**src/rtl/pipe_ctrl_if.sv**
```systemverilog
`default_nettype none
// ============================================================================
//  Module      : pipe_ctrl_if
//  Description : Handshake bundle between the decode/execute/writeback stages
//                and the pipeline controller. The slave modport is the
//                controller's view; the master modport is the pipeline's view.
//  Revision    : 1.0 - initial release
// ============================================================================
interface pipe_ctrl_if;
    // Decode-stage instruction fields
    logic        id_valid_i;
    logic [4:0]  reg1_raddr_i;
    logic [4:0]  reg2_raddr_i;
    logic [4:0]  reg_waddr_i;
    // Execute-stage requests
    logic        ex_hold_i;
    logic        jump_i;
    logic [31:0] jump_addr_i;
    // Writeback port
    logic        wb_we_i;
    logic [4:0]  wb_waddr_i;
    // Pipeline register controls
    logic        hold_pc_o;
    logic        hold_if_id_o;
    logic        flush_if_id_o;
    logic        flush_id_ex_o;
    logic        pc_jump_o;
    logic [31:0] jump_addr_o;
    logic        issue_o;
    logic [31:0] stall_cnt_o;

    modport slave (
        input  id_valid_i, reg1_raddr_i, reg2_raddr_i, reg_waddr_i,
        input  ex_hold_i, jump_i, jump_addr_i, wb_we_i, wb_waddr_i,
        output hold_pc_o, hold_if_id_o, flush_if_id_o, flush_id_ex_o,
        output pc_jump_o, jump_addr_o, issue_o, stall_cnt_o
    );

    modport master (
        output id_valid_i, reg1_raddr_i, reg2_raddr_i, reg_waddr_i,
        output ex_hold_i, jump_i, jump_addr_i, wb_we_i, wb_waddr_i,
        input  hold_pc_o, hold_if_id_o, flush_if_id_o, flush_id_ex_o,
        input  pc_jump_o, jump_addr_o, issue_o, stall_cnt_o
    );
endinterface
`default_nettype wire

```
**src/rtl/pipe_ctrl.sv**
```systemverilog
`default_nettype none
// ============================================================================
//  Module      : pipe_ctrl
//  Description : Pipeline controller for the nanosoc core. Sequences the PC,
//                IF/ID and ID/EX registers around decode: a 32-entry
//                scoreboard of pending writebacks stalls decode on RAW/WAW
//                hazards, EX hold requests freeze the front end, and taken
//                jumps flush IF/ID for FLUSH_CYCLES cycles.
//                Optional feature macro: PIPE_CTRL_FORWARD_EN - lets a
//                same-cycle writeback satisfy a hazard (regfile write-through).
//  Revision    : 1.0 - initial release
// ============================================================================
module pipe_ctrl #(
    parameter int FLUSH_CYCLES = 2
) (
    input  wire logic  clk,
    input  wire logic  rst,
    pipe_ctrl_if.slave bus
);

    // Counter only ever holds FLUSH_CYCLES-1 down to 0.
    localparam int c_CNT_W = (FLUSH_CYCLES > 1) ? $clog2(FLUSH_CYCLES) : 1;
    localparam logic [c_CNT_W-1:0] c_FLUSH_LOAD = c_CNT_W'(FLUSH_CYCLES - 1);

    typedef enum logic [1:0] {
        ST_RUN   = 2'd0,
        ST_HOLD  = 2'd1,
        ST_FLUSH = 2'd2
    } state_t;

    state_t             r_state;
    state_t             w_state_nxt;
    logic [c_CNT_W-1:0] r_cnt;
    logic [c_CNT_W-1:0] w_cnt_nxt;
    logic [31:0]        r_sb;
    logic [31:0]        w_sb_nxt;
    logic [31:0]        r_stall_cnt;

    logic w_rs1_busy, w_rs2_busy, w_rd_busy;
    logic w_rs1_fwd,  w_rs2_fwd,  w_rd_fwd;
    logic w_hazard;

    logic w_hold_pc;
    logic w_hold_if_id;
    logic w_flush_if_id;
    logic w_flush_id_ex;
    logic w_pc_jump;
    logic w_issue;

    // Register x0 never becomes busy, so a zero address never hazards.
    assign w_rs1_busy = (bus.reg1_raddr_i != 5'd0) && r_sb[bus.reg1_raddr_i];
    assign w_rs2_busy = (bus.reg2_raddr_i != 5'd0) && r_sb[bus.reg2_raddr_i];
    assign w_rd_busy  = (bus.reg_waddr_i  != 5'd0) && r_sb[bus.reg_waddr_i];

`ifdef PIPE_CTRL_FORWARD_EN
    // A writeback landing this cycle is visible through the regfile, so the
    // matching scoreboard entry no longer blocks decode.
    assign w_rs1_fwd = bus.wb_we_i && (bus.wb_waddr_i == bus.reg1_raddr_i);
    assign w_rs2_fwd = bus.wb_we_i && (bus.wb_waddr_i == bus.reg2_raddr_i);
    assign w_rd_fwd  = bus.wb_we_i && (bus.wb_waddr_i == bus.reg_waddr_i);
`else
    // Without write-through the scoreboard alone decides.
    assign w_rs1_fwd = 1'b0;
    assign w_rs2_fwd = 1'b0;
    assign w_rd_fwd  = 1'b0;
`endif

    assign w_hazard = (w_rs1_busy && !w_rs1_fwd)
                   || (w_rs2_busy && !w_rs2_fwd)
                   || (w_rd_busy  && !w_rd_fwd);

    // Next-state and output decode; priority is reset > jump > flush > hold > hazard.
    always_comb begin
        w_state_nxt   = r_state;
        w_cnt_nxt     = r_cnt;
        w_hold_pc     = 1'b0;
        w_hold_if_id  = 1'b0;
        w_flush_if_id = 1'b0;
        w_flush_id_ex = 1'b0;
        w_pc_jump     = 1'b0;
        w_issue       = 1'b0;

        if (rst) begin
            // Keep bubbles flowing while reset is held.
            w_flush_if_id = 1'b1;
            w_flush_id_ex = 1'b1;
            w_state_nxt   = ST_RUN;
            w_cnt_nxt     = '0;
        end else if (bus.jump_i) begin
            w_pc_jump     = 1'b1;
            w_flush_if_id = 1'b1;
            w_flush_id_ex = 1'b1;
            w_cnt_nxt     = c_FLUSH_LOAD;
            w_state_nxt   = (FLUSH_CYCLES > 1) ? ST_FLUSH : ST_RUN;
        end else if (r_state == ST_FLUSH) begin
            // Wrong-path fetches keep getting squashed; EX holds a bubble so
            // an EX hold request has nothing to protect here.
            w_flush_if_id = 1'b1;
            if (r_cnt <= c_CNT_W'(1)) begin
                w_cnt_nxt   = '0;
                w_state_nxt = ST_RUN;
            end else begin
                w_cnt_nxt   = r_cnt - c_CNT_W'(1);
            end
        end else if (bus.ex_hold_i) begin
            // EX keeps its own register; ID/EX is neither loaded nor flushed.
            w_hold_pc     = 1'b1;
            w_hold_if_id  = 1'b1;
            w_state_nxt   = ST_HOLD;
        end else if (bus.id_valid_i && w_hazard) begin
            // Freeze the front end and feed EX a bubble until the source retires.
            w_hold_pc     = 1'b1;
            w_hold_if_id  = 1'b1;
            w_flush_id_ex = 1'b1;
            w_state_nxt   = ST_RUN;
        end else begin
            w_issue       = bus.id_valid_i;
            w_state_nxt   = ST_RUN;
        end
    end

    // Per-register scoreboard update; an issue setting a bit beats a
    // writeback clearing the same bit in the same cycle.
    assign w_sb_nxt[0] = 1'b0;
    for (genvar gi = 1; gi < 32; gi++) begin : g_sb
        logic w_set;
        logic w_clr;
        assign w_set = w_issue && (bus.reg_waddr_i == 5'(gi));
        assign w_clr = bus.wb_we_i && (bus.wb_waddr_i == 5'(gi));
        assign w_sb_nxt[gi] = w_set || (r_sb[gi] && !w_clr);
    end

    // FSM state and flush counter register.
    always_ff @(posedge clk) begin
        if (rst) begin
            r_state <= ST_RUN;
            r_cnt   <= '0;
        end else begin
            r_state <= w_state_nxt;
            r_cnt   <= w_cnt_nxt;
        end
    end

    // Scoreboard register; reset forgets any outstanding writebacks.
    always_ff @(posedge clk) begin
        if (rst) begin
            r_sb <= '0;
        end else begin
            r_sb <= w_sb_nxt;
        end
    end

    // Saturating count of cycles in which the PC was held.
    always_ff @(posedge clk) begin
        if (rst) begin
            r_stall_cnt <= '0;
        end else if (w_hold_pc && (r_stall_cnt != 32'hFFFF_FFFF)) begin
            r_stall_cnt <= r_stall_cnt + 32'd1;
        end
    end

    assign bus.hold_pc_o     = w_hold_pc;
    assign bus.hold_if_id_o  = w_hold_if_id;
    assign bus.flush_if_id_o = w_flush_if_id;
    assign bus.flush_id_ex_o = w_flush_id_ex;
    assign bus.pc_jump_o     = w_pc_jump;
    assign bus.jump_addr_o   = bus.jump_addr_i;
    assign bus.issue_o       = w_issue;
    assign bus.stall_cnt_o   = r_stall_cnt;

endmodule
`default_nettype wire

```
**src/flat_wrapper.sv**
```systemverilog
// flat-port wrapper written by rule: the top's interface ports become plain ports
module pipe_ctrl_flat 
#(
    parameter int FLUSH_CYCLES = 2
)
  (clk, rst, bus_id_valid_i, bus_reg1_raddr_i, bus_reg2_raddr_i, bus_reg_waddr_i, bus_ex_hold_i, bus_jump_i, bus_jump_addr_i, bus_wb_we_i, bus_wb_waddr_i, bus_hold_pc_o, bus_hold_if_id_o, bus_flush_if_id_o, bus_flush_id_ex_o, bus_pc_jump_o, bus_jump_addr_o, bus_issue_o, bus_stall_cnt_o);
  pipe_ctrl_if bus_i ();
  input  wire logic clk;
  input  wire logic rst;
  input wire logic [$bits(bus_i.id_valid_i)-1:0] bus_id_valid_i;
  input wire logic [$bits(bus_i.reg1_raddr_i)-1:0] bus_reg1_raddr_i;
  input wire logic [$bits(bus_i.reg2_raddr_i)-1:0] bus_reg2_raddr_i;
  input wire logic [$bits(bus_i.reg_waddr_i)-1:0] bus_reg_waddr_i;
  input wire logic [$bits(bus_i.ex_hold_i)-1:0] bus_ex_hold_i;
  input wire logic [$bits(bus_i.jump_i)-1:0] bus_jump_i;
  input wire logic [$bits(bus_i.jump_addr_i)-1:0] bus_jump_addr_i;
  input wire logic [$bits(bus_i.wb_we_i)-1:0] bus_wb_we_i;
  input wire logic [$bits(bus_i.wb_waddr_i)-1:0] bus_wb_waddr_i;
  output wire logic [$bits(bus_i.hold_pc_o)-1:0] bus_hold_pc_o;
  output wire logic [$bits(bus_i.hold_if_id_o)-1:0] bus_hold_if_id_o;
  output wire logic [$bits(bus_i.flush_if_id_o)-1:0] bus_flush_if_id_o;
  output wire logic [$bits(bus_i.flush_id_ex_o)-1:0] bus_flush_id_ex_o;
  output wire logic [$bits(bus_i.pc_jump_o)-1:0] bus_pc_jump_o;
  output wire logic [$bits(bus_i.jump_addr_o)-1:0] bus_jump_addr_o;
  output wire logic [$bits(bus_i.issue_o)-1:0] bus_issue_o;
  output wire logic [$bits(bus_i.stall_cnt_o)-1:0] bus_stall_cnt_o;
  assign bus_i.id_valid_i = bus_id_valid_i;
  assign bus_i.reg1_raddr_i = bus_reg1_raddr_i;
  assign bus_i.reg2_raddr_i = bus_reg2_raddr_i;
  assign bus_i.reg_waddr_i = bus_reg_waddr_i;
  assign bus_i.ex_hold_i = bus_ex_hold_i;
  assign bus_i.jump_i = bus_jump_i;
  assign bus_i.jump_addr_i = bus_jump_addr_i;
  assign bus_i.wb_we_i = bus_wb_we_i;
  assign bus_i.wb_waddr_i = bus_wb_waddr_i;
  assign bus_hold_pc_o = bus_i.hold_pc_o;
  assign bus_hold_if_id_o = bus_i.hold_if_id_o;
  assign bus_flush_if_id_o = bus_i.flush_if_id_o;
  assign bus_flush_id_ex_o = bus_i.flush_id_ex_o;
  assign bus_pc_jump_o = bus_i.pc_jump_o;
  assign bus_jump_addr_o = bus_i.jump_addr_o;
  assign bus_issue_o = bus_i.issue_o;
  assign bus_stall_cnt_o = bus_i.stall_cnt_o;
  pipe_ctrl #(.FLUSH_CYCLES(FLUSH_CYCLES)) u_core (.clk(clk), .rst(rst), .bus(bus_i));
endmodule
```
**config.mk**
```make
export PLATFORM = ihp-sg13g2
export DESIGN_NAME = pipe_ctrl_flat
export DESIGN_NICKNAME = d
export VERILOG_FILES = /design/src/rtl/pipe_ctrl_if.sv /design/src/rtl/pipe_ctrl.sv /design/src/flat_wrapper.sv
export SDC_FILE = /design/constraint.sdc
export NUM_CORES = 1
export LEC_CHECK = 0
export ABC_AREA = 1
export ABC_CLOCK_PERIOD_IN_PS = 1700
export BUFFER_PORTS_ARGS = -buffer_cell sg13g2_buf_4
export CORE_ASPECT_RATIO = 1.75
export CORE_MARGIN = 20
export CORE_UTILIZATION = 36
export CTS_CLUSTER_SIZE = 5
export DETAILED_ROUTE_END_ITERATION = 16
export SLEW_MARGIN = 20
export SYNTH_ARGS = -nofsm -noshare
export SYNTH_HDL_FRONTEND = slang
export SYNTH_SLANG_ARGS = --single-unit
```
**constraint.sdc**
```tcl
create_clock -name clk -period 1.7 [get_ports clk]
set_input_delay 0.17 -clock clk [delete_from_list [all_inputs] [get_ports clk]]
set_output_delay 0.17 -clock clk [all_outputs]
set_load 0.01 [all_outputs]
```
**ihp-sg13g2_excerpts/config.mk**
```make
# Excerpt of ihp-sg13g2/config.mk
# The design's config.mk overrides what is set with ?=.
export DONT_USE_CELLS += \
sg13g2_lgcp_1 \
sg13g2_sighold \
sg13g2_slgcp_1 \
sg13g2_dfrbp_2
export CORE_MARGIN ?= 17.5
export PLACE_DENSITY ?= 0.65
export MIN_ROUTING_LAYER    ?= Metal2
export MAX_ROUTING_LAYER    ?= Metal5
```
**ihp-sg13g2_excerpts/tech.lef**
```lef
# Excerpt of ihp-sg13g2/lef/sg13g2_tech.lef
LAYER Metal2
  TYPE ROUTING ;
  DIRECTION VERTICAL ;
  PITCH 0.48 ;
  WIDTH 0.20 ;
END Metal2
LAYER Metal3
  TYPE ROUTING ;
  DIRECTION HORIZONTAL ;
  PITCH 0.42 ;
  WIDTH 0.20 ;
END Metal3
LAYER Metal4
  TYPE ROUTING ;
  DIRECTION VERTICAL ;
  PITCH 0.48 ;
  WIDTH 0.20 ;
END Metal4
LAYER Metal5
  TYPE ROUTING ;
  DIRECTION HORIZONTAL ;
  PITCH 0.42 ;
  WIDTH 0.20 ;
END Metal5
# Excerpt of ihp-sg13g2/lef/sg13g2_stdcell.lef
SITE CoreSite
  CLASS CORE ;
  SIZE 0.48 BY 3.78 ;
END CoreSite
```
**ihp-sg13g2_excerpts/setRC.tcl**
```tcl
# Excerpt of ihp-sg13g2/setRC.tcl
# kohm/um and pF/um, for estimates until the routed wires are extracted.
set_layer_rc -layer Metal2 -resistance 2.53519E-03 -capacitance 1.69121E-04
set_layer_rc -layer Metal3 -resistance 1.54329E-03 -capacitance 1.82832E-04
set_layer_rc -layer Metal4 -resistance 6.31424E-04 -capacitance 1.66454E-04
set_layer_rc -layer Metal5 -resistance 6.84051E-04 -capacitance 8.57431E-05
set_wire_rc -signal -resistance 2.07259E-03 -capacitance 1.73072E-04
set_wire_rc -clock -resistance 2.48603E-03 -capacitance 1.44812E-04
```
**ihp-sg13g2_excerpts/cells.lib**
```liberty
/* Parts of the Liberty data used for synthesis and timing (excerpt, values as in the source).
   Cells: for some kinds of gate, the type with the most total area after synthesis (run 1). It also
   covers part of the worst setup path after synthesis (run 1). Some of that path's arcs have their
   delay table, in full. Everything else is left out. */
/* ihp-sg13g2/lib/sg13g2_stdcell_typ_1p20V_25C.lib */
library (sg13g2_stdcell_typ_1p20V_25C) {
  delay_model : table_lookup;
  capacitive_load_unit (1,pf);
  leakage_power_unit : "1pW";
  time_unit : "1ns";
  voltage_unit : "1V";
  input_threshold_pct_fall : 50;
  input_threshold_pct_rise : 50;
  nom_temperature : 25;
  nom_voltage : 1.2;
  output_threshold_pct_fall : 50;
  output_threshold_pct_rise : 50;
  slew_lower_threshold_pct_fall : 20;
  slew_lower_threshold_pct_rise : 20;
  slew_upper_threshold_pct_fall : 80;
  slew_upper_threshold_pct_rise : 80;
  operating_conditions (sg13g2_stdcell_typ_1p20V_25C) {
    process : 1;
    temperature : 25;
    voltage : 1.2;
  }
  lu_table_template (TIMING_DELAY_7x7ds1) {
    variable_1 : input_net_transition;
    variable_2 : total_output_net_capacitance;
  }
  cell (sg13g2_a21oi_1) {
    area : 9.072;
    cell_leakage_power : 114.477;
    pin (Y) {
      direction : "output";
      function : "!((A1*A2)+B1)";
      max_capacitance : 0.3;
    }
    pin (A1) {
      direction : "input";
      capacitance : 0.00301392;
    }
    pin (A2) {
      direction : "input";
      capacitance : 0.00304949;
    }
    pin (B1) {
      direction : "input";
      capacitance : 0.00287829;
    }
  }
  cell (sg13g2_dfrbpq_1) {
    area : 48.9888;
    cell_leakage_power : 510.516;
    pin (Q) {
      direction : "output";
      function : "IQ";
      max_capacitance : 0.3;
    }
    pin (CLK) {
      direction : "input";
      capacitance : 0.00276968;
    }
    pin (D) {
      direction : "input";
      capacitance : 0.00141962;
    }
    pin (RESET_B) {
      direction : "input";
      capacitance : 0.00508666;
    }
    ff (IQ,IQN) {
      clear : "RESET_B'";
      clocked_on : "CLK";
      next_state : "D";
    }
  }
  cell (sg13g2_nand2_1) {
    area : 7.2576;
    cell_leakage_power : 81.2456;
    pin (Y) {
      direction : "output";
      function : "!(A*B)";
      max_capacitance : 0.3;
    }
    pin (A) {
      direction : "input";
      capacitance : 0.00288593;
    }
    pin (B) {
      direction : "input";
      capacitance : 0.00297812;
    }
  }
  cell (sg13g2_nand3_1) {
    area : 9.072;
    pin (Y) {
      direction : "output";
      function : "!(A*B*C)";
      max_capacitance : 0.3;
      timing () {
        related_pin : "A";
        timing_sense : negative_unate;
        timing_type : combinational;
        cell_fall (TIMING_DELAY_7x7ds1) {
          index_1 ("0.0186, 0.0966, 0.174, 0.3294, 0.6408, 1.263, 2.5074");
          index_2 ("0.001, 0.0234, 0.039, 0.0648, 0.108, 0.18, 0.3");
          values ( \
            "0.0439296, 0.180243, 0.273306, 0.426913, 0.684112, 1.11264, 1.82685", \
            "0.0694206, 0.217081, 0.310674, 0.464647, 0.722055, 1.15111, 1.86538", \
            "0.0856332, 0.252329, 0.347774, 0.502035, 0.759518, 1.18809, 1.90242", \
            "0.108146, 0.311207, 0.416124, 0.575859, 0.834069, 1.2623, 1.97746", \
            "0.140848, 0.401689, 0.527262, 0.708536, 0.98259, 1.41476, 2.12781", \
            "0.187646, 0.531913, 0.692326, 0.915855, 1.23504, 1.70455, 2.43509", \
            "0.254861, 0.712685, 0.926169, 1.21319, 1.61689, 2.17871, 2.99382" \
          );
        }
      }
    }
    pin (A) {
      direction : "input";
      capacitance : 0.00287977;
    }
    pin (B) {
      direction : "input";
      capacitance : 0.00300949;
    }
    pin (C) {
      direction : "input";
      capacitance : 0.00297917;
    }
  }
  cell (sg13g2_nor2b_2) {
    area : 12.7008;
    pin (Y) {
      direction : "output";
      function : "!(A+!B_N)";
      max_capacitance : 0.6;
      timing () {
        related_pin : "B_N";
        timing_sense : positive_unate;
        timing_type : combinational;
        cell_fall (TIMING_DELAY_7x7ds1) {
          index_1 ("0.0186, 0.0966, 0.174, 0.3294, 0.6408, 1.263, 2.5074");
          index_2 ("0.001, 0.0468, 0.078, 0.1296, 0.216, 0.36, 0.6");
          values ( \
            "0.0700496, 0.129777, 0.165906, 0.225027, 0.323606, 0.48757, 0.760409", \
            "0.10684, 0.167617, 0.203814, 0.262942, 0.361491, 0.525297, 0.798196", \
            "0.131482, 0.193655, 0.229943, 0.288948, 0.387458, 0.551188, 0.823979", \
            "0.167015, 0.232196, 0.268586, 0.327501, 0.425947, 0.58955, 0.86224", \
            "0.215332, 0.287361, 0.323522, 0.382323, 0.480558, 0.643812, 0.916196", \
            "0.274089, 0.357559, 0.395418, 0.454866, 0.552959, 0.715062, 0.986886", \
            "0.34411, 0.448151, 0.490401, 0.55192, 0.649445, 0.813403, 1.08365" \
          );
        }
      }
    }
    pin (A) {
      direction : "input";
      capacitance : 0.00567165;
    }
    pin (B_N) {
      direction : "input";
      capacitance : 0.00268047;
    }
  }
}
```
Yosys cells after proc, flatten, opt, wreduce, memory -nomap -nowiden
Cells that the tools add are included.

Bits of input ports: 58. Memories: 0. RAM bits: 0. ROM bits: 0. Word-level logic and storage cells: 267. Bits in registers: 66. Latch bits: 0.

Add/subtract/negate cells: 1. $mul: 0. Shifts and indexed selects: 0. Div/mod/pow operators: 0. Magnitude comparators: 3. Reduce and logical (&&, ||, !) cells: 166. Muxes and demuxes: 28. Bitwise operators: 0. Equality and inequality tests: 64.

Operators with widths (number): equality test 5 bit, second input constant (32); logical AND 1 bit (98); equality test 5 x 4 -> 1 bit, second input constant (16); equality test 5 x 3 -> 1 bit, second input constant (8); logical OR 1 bit (33); adder 32 x 1 -> 32 bit, second input constant (1); != test 32 bit, second input constant (1); zero test 1 bit (31); two-way mux 1 bit (23); equality test 5 x 2 -> 1 bit, second input constant (4); less-than comparator 5 x 6 -> 1 bit, second input constant (3); binary-select mux 1 bit (select 5 bit) (3); nonzero test 5 bit (3); equality test 5 x 1 -> 1 bit, second input constant (2); two-way mux 2 bit (2); OR reduction 3 bit (1); equality test 2 bit, second input constant (1).

Logic depth before layout (Yosys ltp)
Gate-level depths: netlist (run 1).

Depth in word-level cells: 13. Depth in mapped cells: 21.

Least setup slack after synthesis (run 1)
No wires, ideal clock.

Path kind: reg2reg. From: register u_core.r_stall_cnt[4], in the netlist u_core.bus.stall_cnt_o[4]. To: register u_core.r_stall_cnt[2], in the netlist u_core.bus.stall_cnt_o[2]. Stages on the path, launching flop included: 14. Setup time: 0.116 ns. Path buffers: 1. Clock period less this slack: 1.756 ns. Required time: 1.584 ns. Slack: -0.056 ns. Arrival: 1.640 ns. Cells stage by stage: dfrbpq_1 -> nand3_1 -> nor2_2 -> nand4_1 -> nor3_2 -> nand2_2 -> nor3_2 -> nand2_2 -> nor2_2 -> nand3_1 -> nor2b_2 -> buf_8 -> a21oi_1 -> and2_1.

Longest elaborated chain between the ends: 2.

RTL lines: start, declared (line pipe_ctrl.sv:37) `logic [31:0] r_stall_cnt;`; start signal, assigned (line pipe_ctrl.sv:158) `r_stall_cnt <= r_stall_cnt + 32'd1;`; != test 32 bit (line pipe_ctrl.sv:157) `end else if (w_hold_pc && (r_stall_cnt != 32'hFFFF_FFFF)) begin`; logical AND 1 bit (line pipe_ctrl.sv:157).

No other way between the ends. A chain may end at the register's enable or synchronous reset.

Worst setup path in the final report (run 1)
From: register u_core.r_stall_cnt[4], in the netlist u_core.bus.stall_cnt_o[4]. To: register u_core.r_stall_cnt[7], in the netlist u_core.bus.stall_cnt_o[7].

Longest elaborated chain between the ends: 2. Elaborated cells between the ends (all ways): 3. Those cells by class: add/sub (1); eq/ne (1); reduce/logical (1).

RTL lines: parallel branches: the longest is 2 deep, another holds adder 32 x 1 -> 32 bit.

Parallel ways; which one is timed is not known.

The excerpt's cells in the synthesized netlist (run 1)
Instances and area: dfrbpq_1 (number 65, total area 3184.3 µm²); nand2_1 (number 166, total area 1204.8 µm²); a21oi_1 (number 70, total area 635.0 µm²); nand3_1 (number 46, total area 417.3 µm²); nor2b_2 (number 1, total area 12.7 µm²); types not in the excerpt (25) (number 352, total area 3015.5 µm²); total (number 700, total area 8469.5 µm²).

Slew, load and delay along the worst setup path after synthesis (run 1)
No wires, ideal clock.

Path kind: reg2reg. Launch clock arrival: 0.0000 ns.

Arc by arc: dfrbpq_1 (arc CLK -> Q, edges rise -> rise, slew at the input 0.0000 ns, load 0.0186 pF, arc delay 0.1986 ns); nand3_1 (arc C -> Y, edges rise -> fall, slew at the input 0.0848 ns, load 0.0058 pF, arc delay 0.1093 ns); nor2_2 (arc A -> Y, edges fall -> rise, slew at the input 0.0807 ns, load 0.0147 pF, arc delay 0.1024 ns); nand4_1 (arc A -> Y, edges rise -> fall, slew at the input 0.0863 ns, load 0.0162 pF, arc delay 0.2058 ns); nor3_2 (arc C -> Y, edges fall -> rise, slew at the input 0.2135 ns, load 0.0117 pF, arc delay 0.1447 ns); nand2_2 (arc A -> Y, edges rise -> fall, slew at the input 0.1346 ns, load 0.0194 pF, arc delay 0.1079 ns); nor3_2 (arc C -> Y, edges fall -> rise, slew at the input 0.0862 ns, load 0.0146 pF, arc delay 0.1296 ns); nand2_2 (arc A -> Y, edges rise -> fall, slew at the input 0.1342 ns, load 0.0105 pF, arc delay 0.0820 ns); nor2_2 (arc B -> Y, edges fall -> rise, slew at the input 0.0712 ns, load 0.0081 pF, arc delay 0.0695 ns); nand3_1 (arc A -> Y, edges rise -> fall, slew at the input 0.0601 ns, load 0.0110 pF, arc delay 0.1212 ns); nor2b_2 (arc B_N -> Y, edges fall -> fall, slew at the input 0.1190 ns, load 0.0155 pF, arc delay 0.1334 ns); buf_8 (arc A -> X, edges fall -> fall, slew at the input 0.0438 ns, load 0.0425 pF, arc delay 0.0898 ns); a21oi_1 (arc A1 -> Y, edges fall -> rise, slew at the input 0.0321 ns, load 0.0025 pF, arc delay 0.0605 ns); and2_1 (arc A -> X, edges rise -> rise, slew at the input 0.0609 ns, load 0.0014 pF, arc delay 0.0850 ns).

Arrival: 1.6398 ns. Required time: 1.5838 ns. Slack: -0.0560 ns.

==> results by group, run 1 <==
STA
  – Post-route clock period utilization: 108%
  – Worst Setup Slack, final: -129 ps
  – Worst setup skew after layout: 6.95 ps
  – Slew of the pin with the lowest slew margin: 288 ps
  – Worst relative slew slack: 88.5%
  – Number of slew-limit violations in the final report: 0
  – Final setup violation count: 29
  – Period minus WS final: 1830 ps
  – Max Fclk: 547 MHz
  – Max-fanout violation count: 1
  – Setup repair after global routing missed its margin: yes
  – Final hold viol count: 0

Die
  – DIE WIDTH: 156 um
  – Die Footprint: 37900 um2
  – Die outline height: 243 um
  – Initial Util: 37.2%
  – Placeable core area: 22700 um2
  – Total I/O pin count: 128
  – Tapcell count: 0
  – Cell row count: 52

Finish
  – Area growth from synthesis to final layout: 40.9%
  – Final std cell area, no fill: 11900 um2
  – Net count reported at finish: 979
  – Most frequent cells in the layout: sg13g2_nand2_1 (147), sg13g2_buf_1 (100), sg13g2_inv_1 (74)
  – Diode count: 0
  – Commonest non-fill, non-tap cell in the layout: sg13g2_nand2_1
  – Share of layout cells above drive strength 1: 21.8%

Critical path
  – Arrival time of data at the critical path endpoint: 2010 ps
  – Worst setup SP type: flip-flop
  – Crit-path most repeated cell: sg13g2_nor2_2
  – Peak fanout along the critical path: 7
  – Classification of the worst setup path: reg2reg
  – Maximum cell stage delay along the critical path: 180 ps
  – Worst endpoint required time: 1880 ps
  – Cell with the biggest individual delay on the critical path: sg13g2_dfrbpq_2
  – Worst path cell trace: nand3_1 -> nor2_2 -> nand4_1 -> nor3_2 -> nand2_2 -> nor3_2 -> nand2_2 -> nor2_2 -> nand3_1 -> buf_2 -> nand2_2 -> buf_8 -> nor2b_2 -> buf_1 -> nor2_2 -> nor2_2
  – Worst Setup End Kind: flip-flop
  – Depth of the worst register-to-register path: 16

Global routing
  – GRT Total Usage: 7.94%
  – Leftover overflow at the end of global routing: 0
  – Wire length of the first global-routing pass: 33300 um
  – Vias in the first global route: 5032
  – Number of antenna violations at the first check in global routing: 0
  – Maximum number of pins on one net before global-route repair: 17

Synthesis
  – Number of synthesized register bits: 65
  – Synth Warn #: 1
  – Part of the Yosys area used for sequential elements: 37.6%
  – Portion of netlist area occupied by mux cells: 0%
  – Main combinational cell family by area after synthesis: simple AND/OR/NAND/NOR gates
  – Unique cell type count in the Yosys netlist: 30
  – Synthesized instance count: 700
  – Post-synth design cell area: 8470 um2
  – Fraction of the mapped netlist area in compound gates: 14.4%
  – Synthesized-area fraction occupied by xor and xnor cells: 2.23%
  – Mean area per synthesized cell: 12.1 um2
  – Area share of and/or/nand/nor cells after synthesis: 35.2%

Placement
  – Placement-stage cell area: 10300 um2
  – Pre-CTS setup slack: -146 ps
  – Post-detailed-placement half-perimeter wirelength: 17400 um
  – IO Port Bufs: 63
  – Final Wtd Congestion: 0.570

Power and ir drop
  – Pwr Density: 375 nW/um2
  – Leak Pwr: 745 nW
  – Largest vdd supply drop: 5590 uV

Hold path
  – Tightest Hold Check Type: in2reg
  – Number of stages on the worst hold path: 2

Clock network
  – Clock tree from TritonCTS: built
  – Clock transition at the registers of the reported paths: 30 ps
  – Skew-Pair Late Insertion Delay: 290 ps
  – Depth of the CTS H-tree: 4
  – Hold-fix buffers at CTS: 0
  – Number of clock sinks seen by CTS: 65
  – Maximum clock insertion buffer count: 2
  – Clock tree root buffer cell: sg13g2_buf_8
  – Num CTS Buffers: 17

Routing
  – Starting DRT DRC Count: 359
  – Final routed DRC violation total: 0
  – Number of optimization iterations in the first detailed-route pass: 4
  – Average detailed-routed wire length per instance: 23.5 um
  – Via count: 5383
  – Detailed-route vias per instance: 5.76
  – Total wire length: 21900 um
  – Post-detailed-route count of antenna-violating nets: 0

Status
  – Failing checks: max-fanout violations, negative setup slack
  – Outcome: finished with violations

Run
  – # Max-Cap Violations: 0
[cell families (layout without fill, tap and decap cells)]
kind of cell	Yosys count	after routing
other	1	65
AOI/OAI and AO/OA	132	132
xor gates and xnor gates	13	13
DFF	65	65
and+or+nand+nor	361	361
buffers and inverters	128	298
[final cells by class]
| class | count | area, um2 |
|---|---|---|
| Fill cell | 1378 | 10800 |
| Multi-Input combinational cell | 506 | 4580 |
| Sequential cell | 65 | 3220 |
| Timing Repair Buffer | 205 | 2500 |
| Clock buffer | 17 | 749 |
| Tie cell | 65 | 472 |
| Inverter | 61 | 336 |
| Clock inverter | 15 | 81.6 |
[cell usage after synthesis (all sizes together)]
cell	number	area [um2]
a21o	1	12.7
a21oi	72	664
a22oi	2	21.7
and2	4	36.3
and3	1	12.7
buf	67	559
dfrbpq	65	3180
inv	61	332
nand2	171	1260
nand2b	10	102
nand3	46	417
nand3b	2	25.4
nand4	32	348
nor2	69	515
nor2b	15	140
nor3	8	94.3
nor4	3	32.7
o21ai	57	517
tiehi	1	7.26
xnor2	12	174
xor2	1	14.5
[stage by stage]
stage | TNS (ps) | hold slack (ps) | std cells | utilization, % | total power [mW]
after floorplan | -166 | 260 | 764 | - | 2.29
after CTS | -529 | 22.9 | 925 | 50.4 | 4.47
after detailed placement | -5580 | 307 | 875 | 45.5 | 2.41
after global placement | -4240 | 301 | 875 | 45.5 | 2.41
after global routing | -8240 | 17.6 | 934 | 52.5 | 4.61
final | -2000 | 40.0 | 934 | 52.5 | 4.47
[repair_timing]
action,in CTS,in global routing
gates resized for setup,38,64
setup buffers,18,11
setup endpoints to repair,34,66
pin swaps,12,31
hold endpoints to repair,0,0
gates cloned,0,0
[power breakdown]
group,internal [mW],switching [mW]
Sequential,2.08,0.00174
Combinational,0.153,0.212
Clock,1.43,0.595
Total,3.66,0.809
[worst paths after layout]
path	slack [ps]	endpoint	from
worst max-delay path	-130	u_core.bus.stall_cnt_o[7]	u_core.bus.stall_cnt_o[4]
worst min-delay path	40	u_core.r_state[1]	rst
worst max register to register	-130	u_core.bus.stall_cnt_o[7]	u_core.bus.stall_cnt_o[4]
worst min register to register	310	u_core.r_sb[10]	u_core.r_sb[10]
[registers in the layout (all words and copies together) (netlist names)]
signal / count
u_core.r_sb: 31
u_core.bus.stall_cnt_o: 32
u_core.r_state: 2
[worst max-delay path: cells and delay by family (launching register included)]
family	cells	cell delay (ps)
buf+inv	3	320
simple gates	13	1210
flops	1	180
[routing by layer]
| layer | wire length, um | vias up | part of all wire (%) | GRT usage (%) |
|---|---|---|---|---|
| Metal5 | 1 | - | 0.0046 | 0 |
| Metal4 | 2030 | 2 | 9.3 | 0.749 |
| Metal3 | 8060 | 253 | 37 | 10.2 |
| Metal2 | 11900 | 2418 | 54 | 22.4 |
| Metal1 | - | 2710 | - | - |
(Power assumes the default switching activity.)
==> run 2: changes to the inputs <==
- CORE_UTILIZATION: 36 -> 50
- PLACE_DENSITY: default -> 0.84
==> results by group, run 2 (synthesis gave the netlist of run 1 again) <==
Status
  – Outcome: finished with violations
  – Failing checks: max-fanout violations, negative setup slack

Routing
  – Total wire length: 22900 um
  – Detailed-route vias per instance: 6.20
  – Post-detailed-route count of antenna-violating nets: 0
  – Starting DRT DRC Count: 510
  – Average detailed-routed wire length per instance: 24.6 um
  – Via count: 5758
  – Number of optimization iterations in the first detailed-route pass: 5
  – Final routed DRC violation total: 0

Critical path
  – Capturing element of the worst setup path: u_core.bus.stall_cnt_o[18]
  – Cell with the biggest individual delay on the critical path: sg13g2_dfrbpq_2
  – Depth of the worst register-to-register path: 15
  – Crit-path most repeated cell: sg13g2_nand2_2
  – Launch point of the critical path: u_core.bus.stall_cnt_o[4]
  – Setup slack of the most critical reg-to-reg path: -160 ps
  – Capturing point of the worst reg2reg path: u_core.bus.stall_cnt_o[18]
  – Worst endpoint required time: 1860 ps
  – Peak fanout along the critical path: 4
  – Logic depth of the worst path, buffers included: 15
  – Worst Setup End Kind: flip-flop
  – Startpoint of the most critical register-to-register path: u_core.bus.stall_cnt_o[4]
  – Buffering stage count on the worst path with inverters included: 3
  – Worst path cell trace: nand3_1 -> nor2_2 -> nand4_1 -> nor3_2 -> nand2_2 -> nor3_2 -> nand2_2 -> nor2_2 -> nand3_1 -> buf_2 -> nand2_2 -> buf_8 -> buf_1 -> o21ai_1 -> nor2_1
  – Cell family with the largest share of critical-path delay: simple AND/OR/NAND/NOR gates
  – Worst setup SP type: flip-flop
  – Maximum cell stage delay along the critical path: 180 ps
  – Arrival time of data at the critical path endpoint: 2010 ps
  – Classification of the worst setup path: reg2reg

Die
  – Die Footprint: 29400 um2
  – Placeable core area: 16300 um2
  – Initial Util: 52.0%
  – Die outline height: 212 um
  – Cell row count: 44
  – DIE WIDTH: 138 um
  – Tapcell count: 0
  – Total I/O pin count: 128

Clock network
  – Depth of the CTS H-tree: 4
  – Number of clock sinks seen by CTS: 65
  – Hold-fix buffers at CTS: 0
  – Num CTS Buffers: 17
  – Clock tree from TritonCTS: built
  – Skew-Pair Late Insertion Delay: 290 ps
  – Maximum clock insertion buffer count: 2
  – Clock tree root buffer cell: sg13g2_buf_8
  – Clock transition at the registers of the reported paths: 30 ps

Power and ir drop
  – Leak Pwr: 378 nW
  – Gate power share: 7.8%
  – Pwr Density: 380 nW/um2
  – Flop pwr share: 46.8%
  – Relative contribution of the clock network to total power: 45.4%
  – Largest vdd supply drop: 10300 uV
  – Switching fraction of total power: 17.9%
  – Internal Power: 3.65 mW
  – PnR Total Power: 4.45 mW
  – Net switching power: 0.798 mW

Placement
  – Post-detailed-placement half-perimeter wirelength: 17300 um
  – IO Port Bufs: 63
  – Pre-CTS setup slack: -123 ps
  – Final Wtd Congestion: 0.546

STA
  – Final hold viol count: 0
  – Worst Setup Slack, final: -156 ps
  – Max Fclk: 539 MHz
  – Setup repair after global routing missed its margin: yes
  – Final setup violation count: 32
  – Post-Route Setup TNS: -2920 ps
  – Period minus WS final: 1860 ps
  – Number of slew-limit violations in the final report: 0
  – Slew of the pin with the lowest slew margin: 350 ps
  – Post-route clock period utilization: 109%
  – Worst relative slew slack: 86.0%
  – Max-fanout violation count: 1
  – Worst setup skew after layout: 5.07 ps

Finish
  – Commonest non-fill, non-tap cell in the layout: sg13g2_nand2_1
  – Most frequent cells in the layout: sg13g2_nand2_1 (147), sg13g2_buf_1 (104), sg13g2_inv_1 (70)
  – Layout Utilization: 71.8%
  – Net count reported at finish: 974
  – Share of layout cells above drive strength 1: 23.1%
  – Area growth from synthesis to final layout: 38.0%
  – Diode count: 0
  – Max reg flops: 32

Global routing
  – GRT Total Usage: 10.6%
  – Wire length of the first global-routing pass: 34800 um
  – Number of antenna violations at the first check in global routing: 0
  – Vias in the first global route: 5189
  – Leftover overflow at the end of global routing: 0
  – Maximum number of pins on one net before global-route repair: 17

Hold path
  – Number of stages on the worst hold path: 2
  – Tightest Hold Check Type: in2reg

Run
  – # Max-Cap Violations: 0
run 2: stage by stage:
step,hold WS [ps],instance area (um2),instances
after floorplan,260,8940,764
after global placement,292,10200,859
after detailed placement,294,10200,859
after CTS,26.3,11400,916
after global routing,24.5,11700,929
final,36.0,11700,929
run 2: how the worst min path moves through the flow:
stage | start | to | slack (ps)
after detailed placement | u_core.bus.stall_cnt_o[5] | u_core.bus.stall_cnt_o[5] | 290
after CTS | bus_jump_i | u_core.r_state[1] | 30
after global placement | u_core.bus.stall_cnt_o[5] | u_core.bus.stall_cnt_o[5] | 290
final | bus_jump_i | u_core.r_state[1] | 40
after global routing | bus_jump_i | u_core.r_state[1] | 20
after floorplan | bus_jump_i | u_core.r_state[1] | 260
run 2: timing repair:
action                                  4_1_cts  5_1_grt
pin swaps                                    14       30
endpoints found under the setup margin       31       64
gates cloned                                  0        0
setup buffers                                28       18
gates resized for setup                      49       57
run 2: area by class of cell:
type                       count  area [um2]
clock buffer                  17         749
clock inverter                15        81.6
fill                         751        4590
inverter                      61         343
multi-input combinational    506        4600
sequential                    65        3240
tie                           65         472
timing repair buffer         200        2210
run 2: layer usage:
layer   GRT usage [%]  vias to the layer above  wire, um
Metal5              0                        -        24
Metal4           2.33                        2      3610
Metal3           12.5                      488      7870
Metal2           30.4                     2563     11400
Metal1              -                     2705         -
run 2: power groups by stage:
stage	sequential (mW)	clock [mW]	combinational, mW
after detailed placement	2.10	0	0.291
after global placement	2.10	0	0.283
final	2.08	2.02	0.348
after floorplan	2.10	0	0.190
after global routing	2.08	2.11	0.375
after CTS	2.08	2.04	0.318
==> run 3: changes to the inputs <==
- CORE_ASPECT_RATIO: 1.75 -> default
- MAX_ROUTING_LAYER: default -> Metal4
==> results by group, run 3 (synthesis gave the netlist of run 1 again) <==
Critical path
  – Worst endpoint required time: 1930 ps
  – Worst setup SP type: flip-flop
  – Cell family with the largest share of critical-path delay: simple AND/OR/NAND/NOR gates
  – Peak fanout along the critical path: 7
  – Maximum cell stage delay along the critical path: 190 ps
  – Arrival time of data at the critical path endpoint: 2140 ps
  – Cell with the biggest individual delay on the critical path: sg13g2_dfrbpq_2
  – Classification of the worst setup path: reg2reg
  – Worst path cell trace: nand3_1 -> nor2_2 -> nand4_1 -> buf_2 -> nor3_2 -> nand2_2 -> nor3_2 -> nand2_2 -> nor2_2 -> nand3_1 -> nor2b_2 -> buf_8 -> buf_2 -> a21oi_1 -> nor2_1
  – Buffering stage count on the worst path with inverters included: 3
  – Worst Setup End Kind: flip-flop
  – Setup slack of the most critical reg-to-reg path: -210 ps

STA
  – Number of slew-limit violations in the final report: 0
  – Max Fclk: 523 MHz
  – Max-fanout violation count: 1
  – Final hold viol count: 0
  – Worst relative slew slack: 83.9%
  – Slew of the pin with the lowest slew margin: 404 ps
  – Worst setup skew after layout: 4.76 ps
  – Worst Setup Slack, final: -211 ps
  – Setup repair after global routing missed its margin: yes
  – Period minus WS final: 1910 ps
  – Post-route clock period utilization: 112%
  – Final setup violation count: 51

Placement
  – Final Wtd Congestion: 0.643
  – IO Port Bufs: 63
  – Placement-stage cell area: 10000 um2
  – Post-detailed-placement half-perimeter wirelength: 16300 um

Global routing
  – Number of antenna violations at the first check in global routing: 0
  – Leftover overflow at the end of global routing: 0
  – Maximum number of pins on one net before global-route repair: 17
  – Wire length of the first global-routing pass: 34200 um
  – GRT Total Usage: 14.3%
  – Vias in the first global route: 5276

Routing
  – Total wire length: 24900 um
  – DR WL Metal3: 9400 um
  – Average detailed-routed wire length per instance: 26.7 um
  – Starting DRT DRC Count: 483
  – Post-detailed-route count of antenna-violating nets: 0
  – Number of optimization iterations in the first detailed-route pass: 5
  – Final routed DRC violation total: 0
  – DRT Metal2 WL: 11900 um
  – Via count: 5905
  – Detailed-route vias per instance: 6.34
  – Length of routed Metal4 wiring: 3640 um

Finish
  – Diode count: 0
  – Net count reported at finish: 976
  – Area growth from synthesis to final layout: 36.2%
  – Area taken by flip-flops and latches: 3250 um2
  – Multi-input gate area in the final layout: 4660 um2
  – Layout Utilization: 71.3%
  – Layout fillers: 707
  – Most frequent cells in the layout: sg13g2_nand2_1 (128), sg13g2_buf_1 (102), sg13g2_inv_1 (67)
  – Share of layout cells above drive strength 1: 26.4%
  – Max reg flops: 32
  – Commonest non-fill, non-tap cell in the layout: sg13g2_nand2_1
  – Final std cell area, no fill: 11500 um2

Power and ir drop
  – Leak Pwr: 382 nW
  – Largest vdd supply drop: 5950 uV
  – Pwr Density: 319 nW/um2
  – PnR Total Power: 3.68 mW

Clock network
  – Clock tree from TritonCTS: built
  – Clock tree root buffer cell: sg13g2_buf_4
  – Number of clock sinks seen by CTS: 65
  – Skew-Pair Late Insertion Delay: 340 ps
  – Maximum clock insertion buffer count: 2
  – Num CTS Buffers: 17
  – Depth of the CTS H-tree: 4
  – Clock transition at the registers of the reported paths: 40 ps

Hold path
  – Tightest Hold Check Type: in2reg

Status
  – Outcome: finished with violations
  – Failing checks: max-fanout violations, negative setup slack

Run
  – # Max-Cap Violations: 0

Die
  – Die outline height: 170 um
  – Cell row count: 33
  – Total I/O pin count: 128
  – Initial Util: 52.4%
  – Placeable core area: 16200 um2
  – DIE WIDTH: 170 um
  – Tapcell count: 0
  – Die Footprint: 29000 um2
run 3: cell types whose count changed in the layout (fill, tap and decap cells not counted), moves of 3 or more:
cell	change
sg13g2_a21oi_1	-3
sg13g2_a21oi_2	+3
sg13g2_buf_16	-13
sg13g2_buf_8	+14
sg13g2_dfrbpq_1	-7
sg13g2_dfrbpq_2	+7
sg13g2_inv_1	-3
sg13g2_inv_2	+3
sg13g2_nand2_1	-19
sg13g2_nand2_2	+19
sg13g2_nor2_1	+3
sg13g2_nor2_2	-3
run 3: cell type report:
class / count / area share, %
repair buffers: 202 / 20.2
inverters: 61 / 3.02
clock inverters: 15 / 0.708
tie cells: 65 / 4.09
flip-flops and latches: 65 / 28.2
multi-input cells: 506 / 40.4
clock buffers: 17 / 3.40
run 3: layer usage:
layer / GRT usage [%] / part of all wire [%] / vias up
Metal4: 0.858 / 15 / 0
Metal3: 14.4 / 38 / 578
Metal5: - / 0 / -
Metal2: 27.7 / 48 / 2633
Metal1: - / - / 2694
run 3: final timing paths:
| check | from | endpoint | depth (start not counted) |
|---|---|---|---|
| max reg2reg | u_core.bus.stall_cnt_o[4] | u_core.bus.stall_cnt_o[13] | 15 |
| max | u_core.bus.stall_cnt_o[4] | u_core.bus.stall_cnt_o[13] | 15 |
| min | rst | u_core.bus.stall_cnt_o[0] | 2 |
| min reg2reg | u_core.r_sb[14] | u_core.r_sb[14] | 2 |
run 3: report_power, final:
| part | internal, mW | switching [mW] |
|---|---|---|
| clock | 0.737 | 0.512 |
| combinational | 0.137 | 0.214 |
| sequential | 2.08 | 0.00210 |
| total | 2.95 | 0.728 |
run 3: worst register-to-register path: cells and delay by family, from the launching register on:
| kind | cells | stage delay (ps) |
|---|---|---|
| simple gates | 11 | 1200 |
| buf+inv | 3 | 310 |
| flops | 1 | 190 |
| compound gates | 1 | 100 |
run 3: through the flow:
step / setup WS (ps) / hold slack (ps) / instances / setup TNS (ps)
after floorplan: -31.9 / 260 / 764 / -166
after global placement: -86.4 / 299 / 846 / -2470
after detailed placement: -188 / 313 / 846 / -9380
after CTS: -34.2 / 7.51 / 913 / -100
after global routing: -335 / 5.25 / 931 / -11160
final: -211 / 17.9 / 931 / -4900
run 3: timing repair:
action / in CTS / in global routing
pin swaps: 17 / 31
endpoints found under the hold margin: 1 / 0
setup buffers: 35 / 23
hold buffers: 1 / 0
gates resized for setup: 60 / 87
setup endpoints to repair: 33 / 62
